===== src/rtl/usb_fs_out_ep_reader_pkg.sv =====
// Shared constants for the USB full-speed OUT endpoint reader and its FIFO.
package usb_fs_out_ep_reader_pkg;

  // Width of one byte lane between the protocol engine and the application.
  localparam int BYTE_W = 8;

  // Cycles between a get to the PE buffer and the byte showing up on out_ep_data.
  localparam int PE_READ_LAT = 1;

endpackage


===== src/rtl/usb_fs_out_ep_reader_if.sv =====
// Bus between one OUT endpoint reader and the OUT arbiter / protocol engine buffer.
interface usb_fs_out_ep_reader_if;
  import usb_fs_out_ep_reader_pkg::*;

  logic              out_ep_req;
  logic              out_ep_grant;
  logic              out_ep_data_avail;
  logic              out_ep_setup;
  logic              out_ep_data_get;
  logic [BYTE_W-1:0] out_ep_data;
  logic              out_ep_stall;

  // Endpoint reader side.
  modport master (
    output out_ep_req,
    output out_ep_data_get,
    output out_ep_stall,
    input  out_ep_grant,
    input  out_ep_data_avail,
    input  out_ep_setup,
    input  out_ep_data
  );

  // Arbiter / protocol engine side.
  modport slave (
    input  out_ep_req,
    input  out_ep_data_get,
    input  out_ep_stall,
    output out_ep_grant,
    output out_ep_data_avail,
    output out_ep_setup,
    output out_ep_data
  );

endinterface


===== src/rtl/usb_fs_sync_fifo.sv =====
// Single-clock FIFO with occupancy output; shared by the OUT and IN endpoint paths.
// Writes on full and reads on empty are ignored. Head entry is visible combinationally.
module usb_fs_sync_fifo #(
  parameter  int WIDTH = 9,
  parameter  int DEPTH = 16,
  localparam int AW    = $clog2(DEPTH)
) (
  input  logic             clk,
  input  logic             reset,
  input  logic             wr_en,
  input  logic [WIDTH-1:0] wr_data,
  input  logic             rd_en,
  output logic [WIDTH-1:0] rd_data,
  output logic             empty,
  output logic             full,
  output logic [AW:0]      level
);

  logic [WIDTH-1:0] mem [DEPTH];
  logic [AW-1:0]    wr_ptr;
  logic [AW-1:0]    rd_ptr;
  logic             do_wr;
  logic             do_rd;

  assign full    = (level == (AW+1)'(DEPTH));
  assign empty   = (level == '0);
  assign do_wr   = wr_en && !full;
  assign do_rd   = rd_en && !empty;
  assign rd_data = mem[rd_ptr];

  // Storage array; contents need no reset because empty hides stale entries.
  always_ff @(posedge clk) begin
    if (do_wr) begin
      mem[wr_ptr] <= wr_data;
    end
  end

  // Pointers wrap naturally at DEPTH (power of two); level tracks occupancy.
  always_ff @(posedge clk) begin
    if (reset) begin
      wr_ptr <= '0;
      rd_ptr <= '0;
      level  <= '0;
    end else begin
      if (do_wr) wr_ptr <= wr_ptr + 1'b1;
      if (do_rd) rd_ptr <= rd_ptr + 1'b1;
      case ({do_wr, do_rd})
        2'b10:   level <= level + 1'b1;
        2'b01:   level <= level - 1'b1;
        default: level <= level;
      endcase
    end
  end

endmodule


===== src/rtl/usb_fs_out_ep_reader.sv =====
// Per-endpoint OUT client: arbitrates for the PE buffer, drains bytes into a local
// FIFO and presents them to the application as a valid/ready stream with a SETUP tag.
module usb_fs_out_ep_reader
  import usb_fs_out_ep_reader_pkg::*;
#(
  parameter  int FIFO_DEPTH = 16,
  localparam int AW         = $clog2(FIFO_DEPTH)
) (
  input  logic                    clk,
  input  logic                    reset,
  usb_fs_out_ep_reader_if.master  ep,
  input  logic                    app_stall,
  output logic [BYTE_W-1:0]       app_data,
  output logic                    app_setup,
  output logic                    app_valid,
  input  logic                    app_ready,
  output logic [AW:0]             fifo_level
);

  typedef enum logic [1:0] {
    IDLE,
    REQ,
    DRAIN
  } state_t;

  localparam int CW = AW + 2;

  state_t                 state;
  state_t                 state_next;
  logic [PE_READ_LAT-1:0] get_pipe;
  logic [PE_READ_LAT-1:0] setup_pipe;
  logic                   inflight;
  logic                   inflight_setup;
  logic [CW-1:0]          committed;
  logic                   space_ok;
  logic                   get;
  logic [BYTE_W:0]        fifo_head;
  logic                   fifo_empty;
  logic                   fifo_full;

  // Bytes already stored plus bytes requested but not yet returned by the PE.
  assign committed = CW'(fifo_level) + CW'($countones(get_pipe));
  assign space_ok  = !fifo_full && (committed < CW'(FIFO_DEPTH));

  assign inflight       = get_pipe[PE_READ_LAT-1];
  assign inflight_setup = setup_pipe[PE_READ_LAT-1];

  assign get                = (state == DRAIN) && ep.out_ep_grant && ep.out_ep_data_avail && space_ok;
  assign ep.out_ep_data_get = get;
  assign ep.out_ep_req      = (state != IDLE);

  // State register.
  always_ff @(posedge clk) begin
    if (reset) begin
      state <= IDLE;
    end else begin
      state <= state_next;
    end
  end

  // Next-state: hold the request through grant loss and full FIFO; leave only when drained.
  always_comb begin
    state_next = state;
    case (state)
      IDLE:    if (ep.out_ep_data_avail && space_ok) state_next = REQ;
      REQ:     if (ep.out_ep_grant) state_next = DRAIN;
      DRAIN:   if (!ep.out_ep_data_avail && (get_pipe == '0)) state_next = IDLE;
      default: state_next = IDLE;
    endcase
  end

  // Track gets through the PE read latency, carrying the SETUP tag seen at get time.
  always_ff @(posedge clk) begin
    if (reset) begin
      get_pipe   <= '0;
      setup_pipe <= '0;
    end else begin
      get_pipe[0]   <= get;
      setup_pipe[0] <= ep.out_ep_setup;
      for (int i = 1; i < PE_READ_LAT; i++) begin
        get_pipe[i]   <= get_pipe[i-1];
        setup_pipe[i] <= setup_pipe[i-1];
      end
    end
  end

  // Stall is a plain one-cycle registered copy, independent of the drain logic.
  always_ff @(posedge clk) begin
    if (reset) begin
      ep.out_ep_stall <= 1'b0;
    end else begin
      ep.out_ep_stall <= app_stall;
    end
  end

  usb_fs_sync_fifo #(
    .WIDTH (BYTE_W + 1),
    .DEPTH (FIFO_DEPTH)
  ) u_fifo (
    .clk     (clk),
    .reset   (reset),
    .wr_en   (inflight),
    .wr_data ({inflight_setup, ep.out_ep_data}),
    .rd_en   (app_ready),
    .rd_data (fifo_head),
    .empty   (fifo_empty),
    .full    (fifo_full),
    .level   (fifo_level)
  );

  // Head is forced to zero while empty so stale storage never reaches the application.
  assign app_valid = !fifo_empty;
  assign app_data  = app_valid ? fifo_head[BYTE_W-1:0] : '0;
  assign app_setup = app_valid ? fifo_head[BYTE_W] : 1'b0;

endmodule


===== src/flat_wrapper.sv =====
// flat-port wrapper written by rule: the top's interface ports become plain ports
module usb_fs_out_ep_reader_flat import usb_fs_out_ep_reader_pkg::*;
#(
  parameter  int FIFO_DEPTH = 16,
  localparam int AW         = $clog2(FIFO_DEPTH)
)
  (clk, reset, app_stall, app_data, app_setup, app_valid, app_ready, fifo_level, ep_out_ep_req, ep_out_ep_data_get, ep_out_ep_stall, ep_out_ep_grant, ep_out_ep_data_avail, ep_out_ep_setup, ep_out_ep_data);
  usb_fs_out_ep_reader_if ep_i ();
  input  logic clk;
  input  logic reset;
  input  logic app_stall;
  output logic [BYTE_W-1:0] app_data;
  output logic app_setup;
  output logic app_valid;
  input  logic app_ready;
  output logic [AW:0] fifo_level;
  output wire logic [$bits(ep_i.out_ep_req)-1:0] ep_out_ep_req;
  output wire logic [$bits(ep_i.out_ep_data_get)-1:0] ep_out_ep_data_get;
  output wire logic [$bits(ep_i.out_ep_stall)-1:0] ep_out_ep_stall;
  input wire logic [$bits(ep_i.out_ep_grant)-1:0] ep_out_ep_grant;
  input wire logic [$bits(ep_i.out_ep_data_avail)-1:0] ep_out_ep_data_avail;
  input wire logic [$bits(ep_i.out_ep_setup)-1:0] ep_out_ep_setup;
  input wire logic [$bits(ep_i.out_ep_data)-1:0] ep_out_ep_data;
  assign ep_out_ep_req = ep_i.out_ep_req;
  assign ep_out_ep_data_get = ep_i.out_ep_data_get;
  assign ep_out_ep_stall = ep_i.out_ep_stall;
  assign ep_i.out_ep_grant = ep_out_ep_grant;
  assign ep_i.out_ep_data_avail = ep_out_ep_data_avail;
  assign ep_i.out_ep_setup = ep_out_ep_setup;
  assign ep_i.out_ep_data = ep_out_ep_data;
  usb_fs_out_ep_reader #(.FIFO_DEPTH(FIFO_DEPTH)) u_core (.clk(clk), .reset(reset), .ep(ep_i), .app_stall(app_stall), .app_data(app_data), .app_setup(app_setup), .app_valid(app_valid), .app_ready(app_ready), .fifo_level(fifo_level));
endmodule

===== config.mk =====
export PLATFORM = asap7
export DESIGN_NAME = usb_fs_out_ep_reader_flat
export DESIGN_NICKNAME = d
export VERILOG_FILES = /design/src/rtl/usb_fs_out_ep_reader_pkg.sv /design/src/rtl/usb_fs_out_ep_reader_if.sv /design/src/rtl/usb_fs_sync_fifo.sv /design/src/rtl/usb_fs_out_ep_reader.sv /design/src/flat_wrapper.sv
export SDC_FILE = /design/constraint.sdc
export NUM_CORES = 1
export LEC_CHECK = 0
export ABC_CLOCK_PERIOD_IN_PS = 320
export BUFFER_PORTS_ARGS = -buffer_cell BUFx2_ASAP7_75t_R
export CAP_MARGIN = 10
export CORE_MARGIN = 2
export CORE_UTILIZATION = 25
export CORNER = BC
export DETAILED_ROUTE_END_ITERATION = 8
export PLACE_DENSITY = 0.46
export SYNTH_ARGS = -nofsm -noshare
export SYNTH_HDL_FRONTEND = slang
export SYNTH_SLANG_ARGS = --single-unit
export TNS_END_PERCENT = 50

===== constraint.sdc =====
# times in ps, capacitances in fF
create_clock -name clk -period 320 [get_ports clk]
set_input_delay 64 -clock clk [delete_from_list [all_inputs] [get_ports clk]]
set_output_delay 64 -clock clk [all_outputs]
set_load 2 [all_outputs]

==> qor.yml, run 1 <==
outcome:
  outcome: "finished, final reports clean"
logic_synthesis:
  netlist.area_leader.share: 0.421
  syn_nets: 911
  synth.avg_cell_area_um2: 0.129
  synth_flop_cell: "DFFHQNx1"
  async_flop_share: 0
  synth_top_cell_by_area: "DFFHQNx1"
  syn-cell-area_um2: 115
  ys_ff_latch: 166
  synthCells: 894
  yosys-top-cells-area: "DFFHQNx1 (42%), AO21x1 (10%), NOR2x1 (8.6%)"
  yosys.cell_types.count: 36
  seq_area_frac_synth: 0.421
  yosys_warnings: 1
floorplan:
  rows: 78
  die_width_um: 25.5
  dieArea_um2: 648
  die_y_um: 25.5
  core-area_um2: 450
  start_util: 0.256
  pin_count: 33
route:
  drt-initial-drc-count: 153
  ant_nets: 0
  vias: 7460
  wl_m4_um: 126
  wire_per_inst_um: 2.49
  wl_m3_um: 1290
  firstDrtPassIters: 4
  wl_m2_um: 1190
  route.detailed.drc: 0
  wl_um: 2670
  viasPerCell: 6.97
clocking:
  ctsHoldBuffers: 0
  cts.path.max_buffers: 2
  clock_sinks: 166
  root_buffer: "BUFx8"
  numCtsBuffers: 17
  cts_tree: "built"
  clk_pin_slew_ps: 11
  htree_levels: 4
  clk_latency_ps: 60
worst_setup_path:
  cp_slowest_stage_delay_ps: 50
  path_class: "reg2out"
  reg2reg_depth: 10
  r2r-start: "u_core.u_fifo.level[4]$_SDFFE_PP0P_"
  start_kind: "flop"
  reg2reg_slack_ps: 43
  cp.depth: 6
  r2r_end: "u_core.u_fifo.level[3]$_SDFFE_PP0P_"
  path_max_fanout: 9
  required_ps: 256
  crit_start: "u_core.u_fifo.level[2]$_SDFFE_PP0P_"
  cp-endpoint: "app_data[6]"
  cp_slowest_cell: "DFFHQNx2"
  arrival_ps: 255
  cp_cell_sequence: "AND5x1 -> INVx1 -> AND3x2 -> AO22x1 -> AO21x1 -> BUFx2"
  cp_top_family: "simple AND/OR/NAND/NOR gates"
  end_kind: "output pin"
  critPathBufInv: 2
placement:
  dp.cells: 1024
  io_buffer_count: 32
  gp_congestion: 0.534
  placed_cell_area_um2: 116
  hpwl_um: 1610
  pre_cts_ws_ps: 36.0
final_layout:
  final_cell_mix: "DFFHQNx1 (160), AO21x1 (135), NOR2x1 (113)"
  final_area_um2: 127
  final_common_cell: "DFFHQNx1"
  fin_cells: 1071
  drive_gt1_frac: 0.279
  fillers: 2002
  nets: 919
  antennaDiodeCount: 0
  area_delta_synth_final_pct: 10.4
pwr:
  ir_drop_uv: 6690
  total_power_mw: 2.65
  p_per_area_nw_per_um2: 20900
  p_leak_nw: 93.1
timing:
  rsz0062_at_grt: "yes"
  setup-violations-final: 0
  worst_slew_pin_slew_ps: 144
  setup_ws_ps: 1.46
  fmax_mhz: 3140
  finalHoldViolCount: 0
  finalCritPeriodShare: 0.995
  drv_slew: 0
  skew_ps: 4.51
  relSlewSlack: 0.549
  fin_setup_tns_ps: 0
  min_period_ps: 319
global_routing:
  overflow: 0
  grt_pass1_wl_um: 3870
  grt_max_degree: 24
  grt_pass1_vias: 6623
  grtUsageTotal: 0.0487
run:
  cap_viol_max_count: 0
hold_path:
  holdCritStartpoint: "ep_out_ep_setup"
  hp-class: "in2reg"
==> how the worst min path moves through the flow <==
| stage | end | cells past startpoint |
|---|---|---|
| global placement | u_core.u_fifo.mem[6][6]$_DFFE_PP_ | 2 |
| floorplan | u_core.u_fifo.mem[10][0]$_DFFE_PP_ | 2 |
| CTS | u_core.inflight_setup$_SDFF_PP0_ | 2 |
| finish | u_core.inflight_setup$_SDFF_PP0_ | 2 |
| global route | u_core.inflight_setup$_SDFF_PP0_ | 2 |
| detailed placement | u_core.u_fifo.mem[10][7]$_DFFE_PP_ | 2 |
==> routing by layer <==
| metal | global-route usage | up-vias | share of wire |
|---|---|---|---|
| M1 | - | 2972 | - |
| M3 | 0.0959 | 266 | 0.48 |
| M5 | 0.0143 | 0 | 0.022 |
| M4 | 0.0111 | 46 | 0.047 |
| M7 | 0 | - | 0 |
| M6 | 0 | 0 | 0 |
| M2 | 0.116 | 4176 | 0.45 |
==> flip-flops by register name, indices dropped and copies added (netlist names), named ones only <==
register and cells:
u_core.ep.out_ep_stall 1, u_core.state 2, u_core.u_fifo.wr_ptr 4, u_core.get_pipe 1, u_core.u_fifo.rd_ptr 4, u_core.u_fifo.mem 144
u_core.u_fifo.level 5, u_core.inflight_setup 1
==> worst register-to-register path, stage by stage (launching register included) <==
cell and delay, ps:
DFFHQNx2 51, AND5x1 38, OR2x2 25, NOR2x1 18, FAx1 28, INVx1 14
FAx1 21, INVx1 8, OA211x2 30, OR3x1 23, AOI21x1 9
==> synthesized netlist by cell type (5+ instances only) <==
library cell and instances:
OA211x2 59, AND2x2 30, AND5x1 5, BUFx4f 6, OA21x2 45, BUFx3 13
NAND2x1 100, INVx1 85, BUFx2 29, AO22x1 9, AOI21x1 18, AO21x1 135
AND3x1 8, DFFHQNx1 166, BUFx12f 6, AND4x1 5, BUFx6f 14, OR4x1 13
NOR2x1 113
==> per-stage QoR <==
step / util / hold slack (ps)
floorplan: - / 44.1
global placement: 0.257 / 44.9
detailed placement: 0.257 / 44.8
CTS: 0.278 / 11.9
global route: 0.282 / 12.5
finish: 0.282 / 16.1
==> layout make-up <==
class,instances,area [um^2],share of cell area
multi-input cells,570,54.9,0.432
flip-flops and latches,166,48.5,0.382
clock buffers,28,7.81,0.0615
repair buffers,60,6.98,0.0550
well taps,156,4.55,0.0358
inverters,87,3.89,0.0306
clock inverters,4,0.437,0.00344
==> kinds of logic (layout without fill, tap and decap cells) <==
logic type,count (synthesis),in the layout,synth area share
flops,166,166,0.421
buf+inv,158,179,0.103
fa+ha+maj,2,2,0.00355
xor+xnor,4,4,0.00557
compound gates,271,271,0.237
simple gates,293,293,0.231
==> report_power, final <==
part / leakage, nW / internal, mW / switching (mW) / total [mW]
clock network: 8.13 / 0.703 / 0.360 / 1.06
registers: 27.5 / 0.851 / 0.0358 / 0.886
logic: 57.5 / 0.339 / 0.361 / 0.700
==> what timing repair did <==
item | CTS | global route
resized for setup | 13 | 15
cloned | 3 | 6
setup buffers | 5 | 1
endpoints found under the setup margin | 9 | 9
pin swaps | 0 | 3
Power figures use the tool's default switching activity.
==> run 2: changes to the inputs <==
Settings changed: CORE_MARGIN 2 to 1.
==> run 2 against run 1 <==
- the flow now finishes with violations (negative setup slack)
- non-clock buffer count is 1 lower
- critical endpoint is now app_data[7]
- worst setup slack worse by 3.6 ps
- via count is 2.0% lower
- clock power hardly changed
- routed wire length is 4.0% lower
- first-iteration DRC count is 18% lower
- power is 1.3% lower
- utilization is 0.49 points lower
==> qor.yml, run 2 (synthesis results as in run 1) <==
outcome:
  outcome: "finished with violations"
  violations: "negative setup slack"
route:
  wl_um: 2570
  vias: 7312
  wl_m2_um: 1160
  wl_m3_um: 1240
  viasPerCell: 6.82
  route.detailed.drc: 0
  wl_m4_um: 105
  wire_per_inst_um: 2.39
  ant_nets: 0
  firstDrtPassIters: 4
  drt-initial-drc-count: 126
final_layout:
  final_common_cell: "DFFHQNx1"
  largest_reg_flops: 144
  final_area_um2: 126
  final_util: 0.277
  nets: 918
  top_regs: "u_core.u_fifo.mem: 144 flops, u_core.u_fifo.level: 5 flops"
  regMostFlops: "u_core.u_fifo.mem"
  drive_gt1_frac: 0.277
  antennaDiodeCount: 0
  area_delta_synth_final_pct: 9.89
  final_cell_mix: "DFFHQNx1 (164), AO21x1 (135), NOR2x1 (113)"
placement:
  hpwl_um: 1590
  io_buffer_count: 32
  placed_cell_area_um2: 116
  pre_cts_ws_ps: 43.3
  gp_congestion: 0.544
worst_setup_path:
  cp_slowest_stage_delay_ps: 42
  start_kind: "flop"
  r2r-start: "u_core.u_fifo.level[2]$_SDFFE_PP0P_"
  end_kind: "output pin"
  cp_cell_sequence: "BUFx6f -> BUFx4f -> OA211x2 -> AO21x1 -> AO22x1 -> AO21x1 -> BUFx3"
  arrival_ps: 258
  cp_slowest_cell: "DFFHQNx2"
  cp_top_family: "compound AO/OA/AOI/OAI gates"
  crit_path_frequent_cell: "AO21x1"
  critPathBufInv: 3
  path_class: "reg2out"
  path_max_fanout: 16
  required_ps: 256
pwr:
  p_leak_nw: 90.5
  p_per_area_nw_per_um2: 20700
  ir_drop_uv: 5730
timing:
  min_period_ps: 322
  drv_slew: 0
  worst_slew_pin_slew_ps: 138
  finalHoldViolCount: 0
  setup_ws_ps: -2.11
  skew_ps: 10.4
  finalCritPeriodShare: 1.01
  fin_setup_tns_ps: -7.49
  setup-violations-final: 5
  fmax_mhz: 3100
  rsz0062_at_grt: "yes"
  relSlewSlack: 0.569
hold_path:
  holdCritStartpoint: "ep_out_ep_setup"
  hp-class: "in2reg"
floorplan:
  die_y_um: 23.5
  dieArea_um2: 550
  die_width_um: 23.5
  start_util: 0.252
  core-area_um2: 456
  pin_count: 33
  rows: 79
clocking:
  clk_pin_slew_ps: 11
  clk_latency_ps: 64
  ctsHoldBuffers: 0
  numCtsBuffers: 17
  root_buffer: "BUFx8"
  cts_tree: "built"
  clock_sinks: 166
  cts.path.max_buffers: 2
  htree_levels: 4
global_routing:
  grtUsageTotal: 0.0556
  grt_pass1_vias: 6602
  grt_max_degree: 34
  grt_pass1_wl_um: 3770
  overflow: 0
run:
  cap_viol_max_count: 0
run 2: area by class of cell:
type | count | area [um^2]
inverter | 87 | 3.94
fill | 2037 | 330
multi-input combinational | 570 | 55.0
clock inverter | 8 | 1.25
tap | 158 | 4.61
timing repair buffer | 59 | 6.07
clock buffer | 24 | 7.16
sequential | 166 | 48.4
run 2: layer usage:
layer	global-route usage	vias up	part of all wire
M1	-	2969	-
M2	0.132	4071	0.45
M3	0.111	221	0.48
M4	0.0124	51	0.041
M5	0.0147	0	0.020
M6	0	0	0
M7	0	-	0
run 2: through the flow:
stage	power, mW	hold slack, ps	instances
6_report	2.62	11.2	1072
5_1_grt	2.69	8.01	1072
4_1_cts	2.61	12.0	1068
3_5_place_dp	1.53	44.8	1028
3_3_place_gp	1.53	45.0	1028
2_1_floorplan	1.41	44.1	894
run 2: worst paths after layout:
| kind | to | slack (ps) | cells after the start |
|---|---|---|---|
| worst max-delay path | app_data[7] | -2 | 7 |
| worst min-delay path | u_core.inflight_setup$_SDFF_PP0_ | 11 | 2 |
| worst max register to register | u_core.u_fifo.level[3]$_SDFFE_PP0P_ | 45 | 10 |
| worst min register to register | u_core.u_fifo.mem[10][7]$_DFFE_PP_ | 45 | 2 |
run 2: repair_timing:
item                                    in CTS  in global routing
setup buffers                                5                  0
endpoints found under the setup margin       9                  9
pin swaps                                    7                  3
gates cloned                                 3                  4
gates resized for setup                     24                 16
run 2: report_power, final:
group,leakage [nW],switching (mW),total [mW],internal (mW)
combinational,55.3,0.357,0.687,0.330
clock,7.85,0.379,1.05,0.670
sequential,27.3,0.0332,0.880,0.847
total,90.5,0.769,2.62,1.85
==> run 3: changes to the inputs <==
Settings changed: CORE_UTILIZATION 25 to 55, PLACE_DENSITY 0.46 to 0.79, SKIP_LAST_GASP set to 1.
==> run 3 against run 2 <==
- the run now ends clean
- sequential power increased by 0.5%
- via count rose by 4.1%
- utilization is 32 points higher
- critical path type unchanged
==> qor.yml, run 3 (synthesis results as in run 1) <==
final_layout:
  fillers: 1026
  top_regs: "u_core.u_fifo.mem: 144 flops, u_core.u_fifo.level: 5 flops"
  regMostFlops: "u_core.u_fifo.mem"
  fin_cells: 1024
  drive_gt1_frac: 0.281
  final_util: 0.595
  final_area_um2: 123
  nets: 922
  area_delta_synth_final_pct: 6.66
  antennaDiodeCount: 0
  final_cell_mix: "DFFHQNx1 (158), AO21x1 (135), NOR2x1 (112)"
  final_common_cell: "DFFHQNx1"
  largest_reg_flops: 144
hold_path:
  hp-class: "in2reg"
clocking:
  htree_levels: 4
  root_buffer: "BUFx4"
  cts.path.max_buffers: 2
  numCtsBuffers: 17
  clk_pin_slew_ps: 14
  cts_tree: "built"
  ctsHoldBuffers: 0
  clock_sinks: 166
  clk_latency_ps: 63
global_routing:
  overflow: 0
  grt_max_degree: 46
  grtUsageTotal: 0.102
  grt_pass1_wl_um: 3450
  grt_pass1_vias: 6743
route:
  drt-initial-drc-count: 166
  wl_um: 2240
  route.detailed.drc: 0
  wl_m3_um: 1100
  firstDrtPassIters: 2
  viasPerCell: 7.43
  wl_m2_um: 854
  ant_nets: 0
  vias: 7613
  wl_m4_um: 231
  wire_per_inst_um: 2.19
pwr:
  p_per_area_nw_per_um2: 18800
  ir_drop_uv: 5690
  total_power_mw: 2.30
  p_leak_nw: 89.3
placement:
  hpwl_um: 1320
  dp.cells: 970
  placed_cell_area_um2: 113
  io_buffer_count: 32
  gp_congestion: 0.550
worst_setup_path:
  path_class: "reg2out"
  cp_cell_sequence: "BUFx12f -> BUFx12f -> OA211x2 -> AO21x1 -> AO22x1 -> AO21x1 -> BUFx2"
  start_kind: "flop"
  arrival_ps: 256
  cp_slowest_stage_delay_ps: 49
  end_kind: "output pin"
  cp_slowest_cell: "DFFHQNx2"
  required_ps: 256
  path_max_fanout: 12
timing:
  finalCritPeriodShare: 1.00
  skew_ps: 3.81
  relSlewSlack: 0.555
  hold_ws_ps: 11.8
  finalHoldViolCount: 0
  worst_slew_pin_slew_ps: 142
  rsz0062_at_grt: "yes"
  min_period_ps: 320
  drv_slew: 0
  setup-violations-final: 0
  fmax_mhz: 3130
floorplan:
  rows: 53
  start_util: 0.558
  core-area_um2: 206
  dieArea_um2: 271
  die_y_um: 16.5
  die_width_um: 16.5
  pin_count: 33
outcome:
  outcome: "finished, final reports clean"
run:
  cap_viol_max_count: 0
## run 3: changes by cell type in the layout (fill, tap and decap cells not counted), sizes merged
cell and delta:
INV +5, CKINVDC -2, BUF +1
## run 3: timing repair
item	4_1_cts	5_1_grt
gates cloned	4	6
pin swaps	3	5
setup buffers	7	5
resized for setup	24	22
setup endpoints to repair	9	9
## run 3: through the flow
step	setup WS, ps	setup TNS [ps]
after CTS	0.00239	0
after floorplan	51.5	0
after detailed placement	36.4	0
after global placement	40.9	0
after global routing	-5.65	-44.7
final	0.0837	0
## run 3: worst paths after layout
kind / from / to / slack (ps) / cells past startpoint
worst max-delay path: flop / app_data[1] / 0.08 / 7
worst min-delay path: app_stall / u_core.ep.out_ep_stall$_SDFF_PP0_ / 12 / 2
worst max register to register: u_core.u_fifo.level[2]$_SDFFE_PP0P_ / u_core.u_fifo.level[3]$_SDFFE_PP0P_ / 46 / 10
worst min register to register: u_core.u_fifo.mem[10][3]$_DFFE_PP_ / u_core.u_fifo.mem[10][3]$_DFFE_PP_ / 45 / 2
## run 3: critical path: cells and delay by family, from the launching register on
kind	cells	cell delay, ps
flops	1	49
buf+inv	3	54
compound gates	4	80
## run 3: power by group
group	leakage (nW)	switching [mW]	total [mW]	internal [mW]
Combinational	56.9	0.350	0.694	0.344
Sequential	27.6	0.0351	0.884	0.849
Clock	4.87	0.332	0.725	0.394
## run 3: layout make-up
cell class              count  area [um^2]  share of cell area
clock buffers              21         4.23              0.0344
clock inverters            11         1.08             0.00879
inverters                  87         3.92              0.0320
multi-input cells         570         54.9               0.447
flip-flops and latches    166         48.5               0.395
well taps                 106         3.09              0.0252
repair buffers             63         7.00              0.0570
## run 3: metal layers
metal	up-vias	track usage	share of wire
M6	0	0	0
M7	-	0	0
M5	0	0.0273	0.026
M2	4131	0.241	0.38
M4	55	0.0227	0.10
M3	450	0.205	0.49
M1	2977	-	-
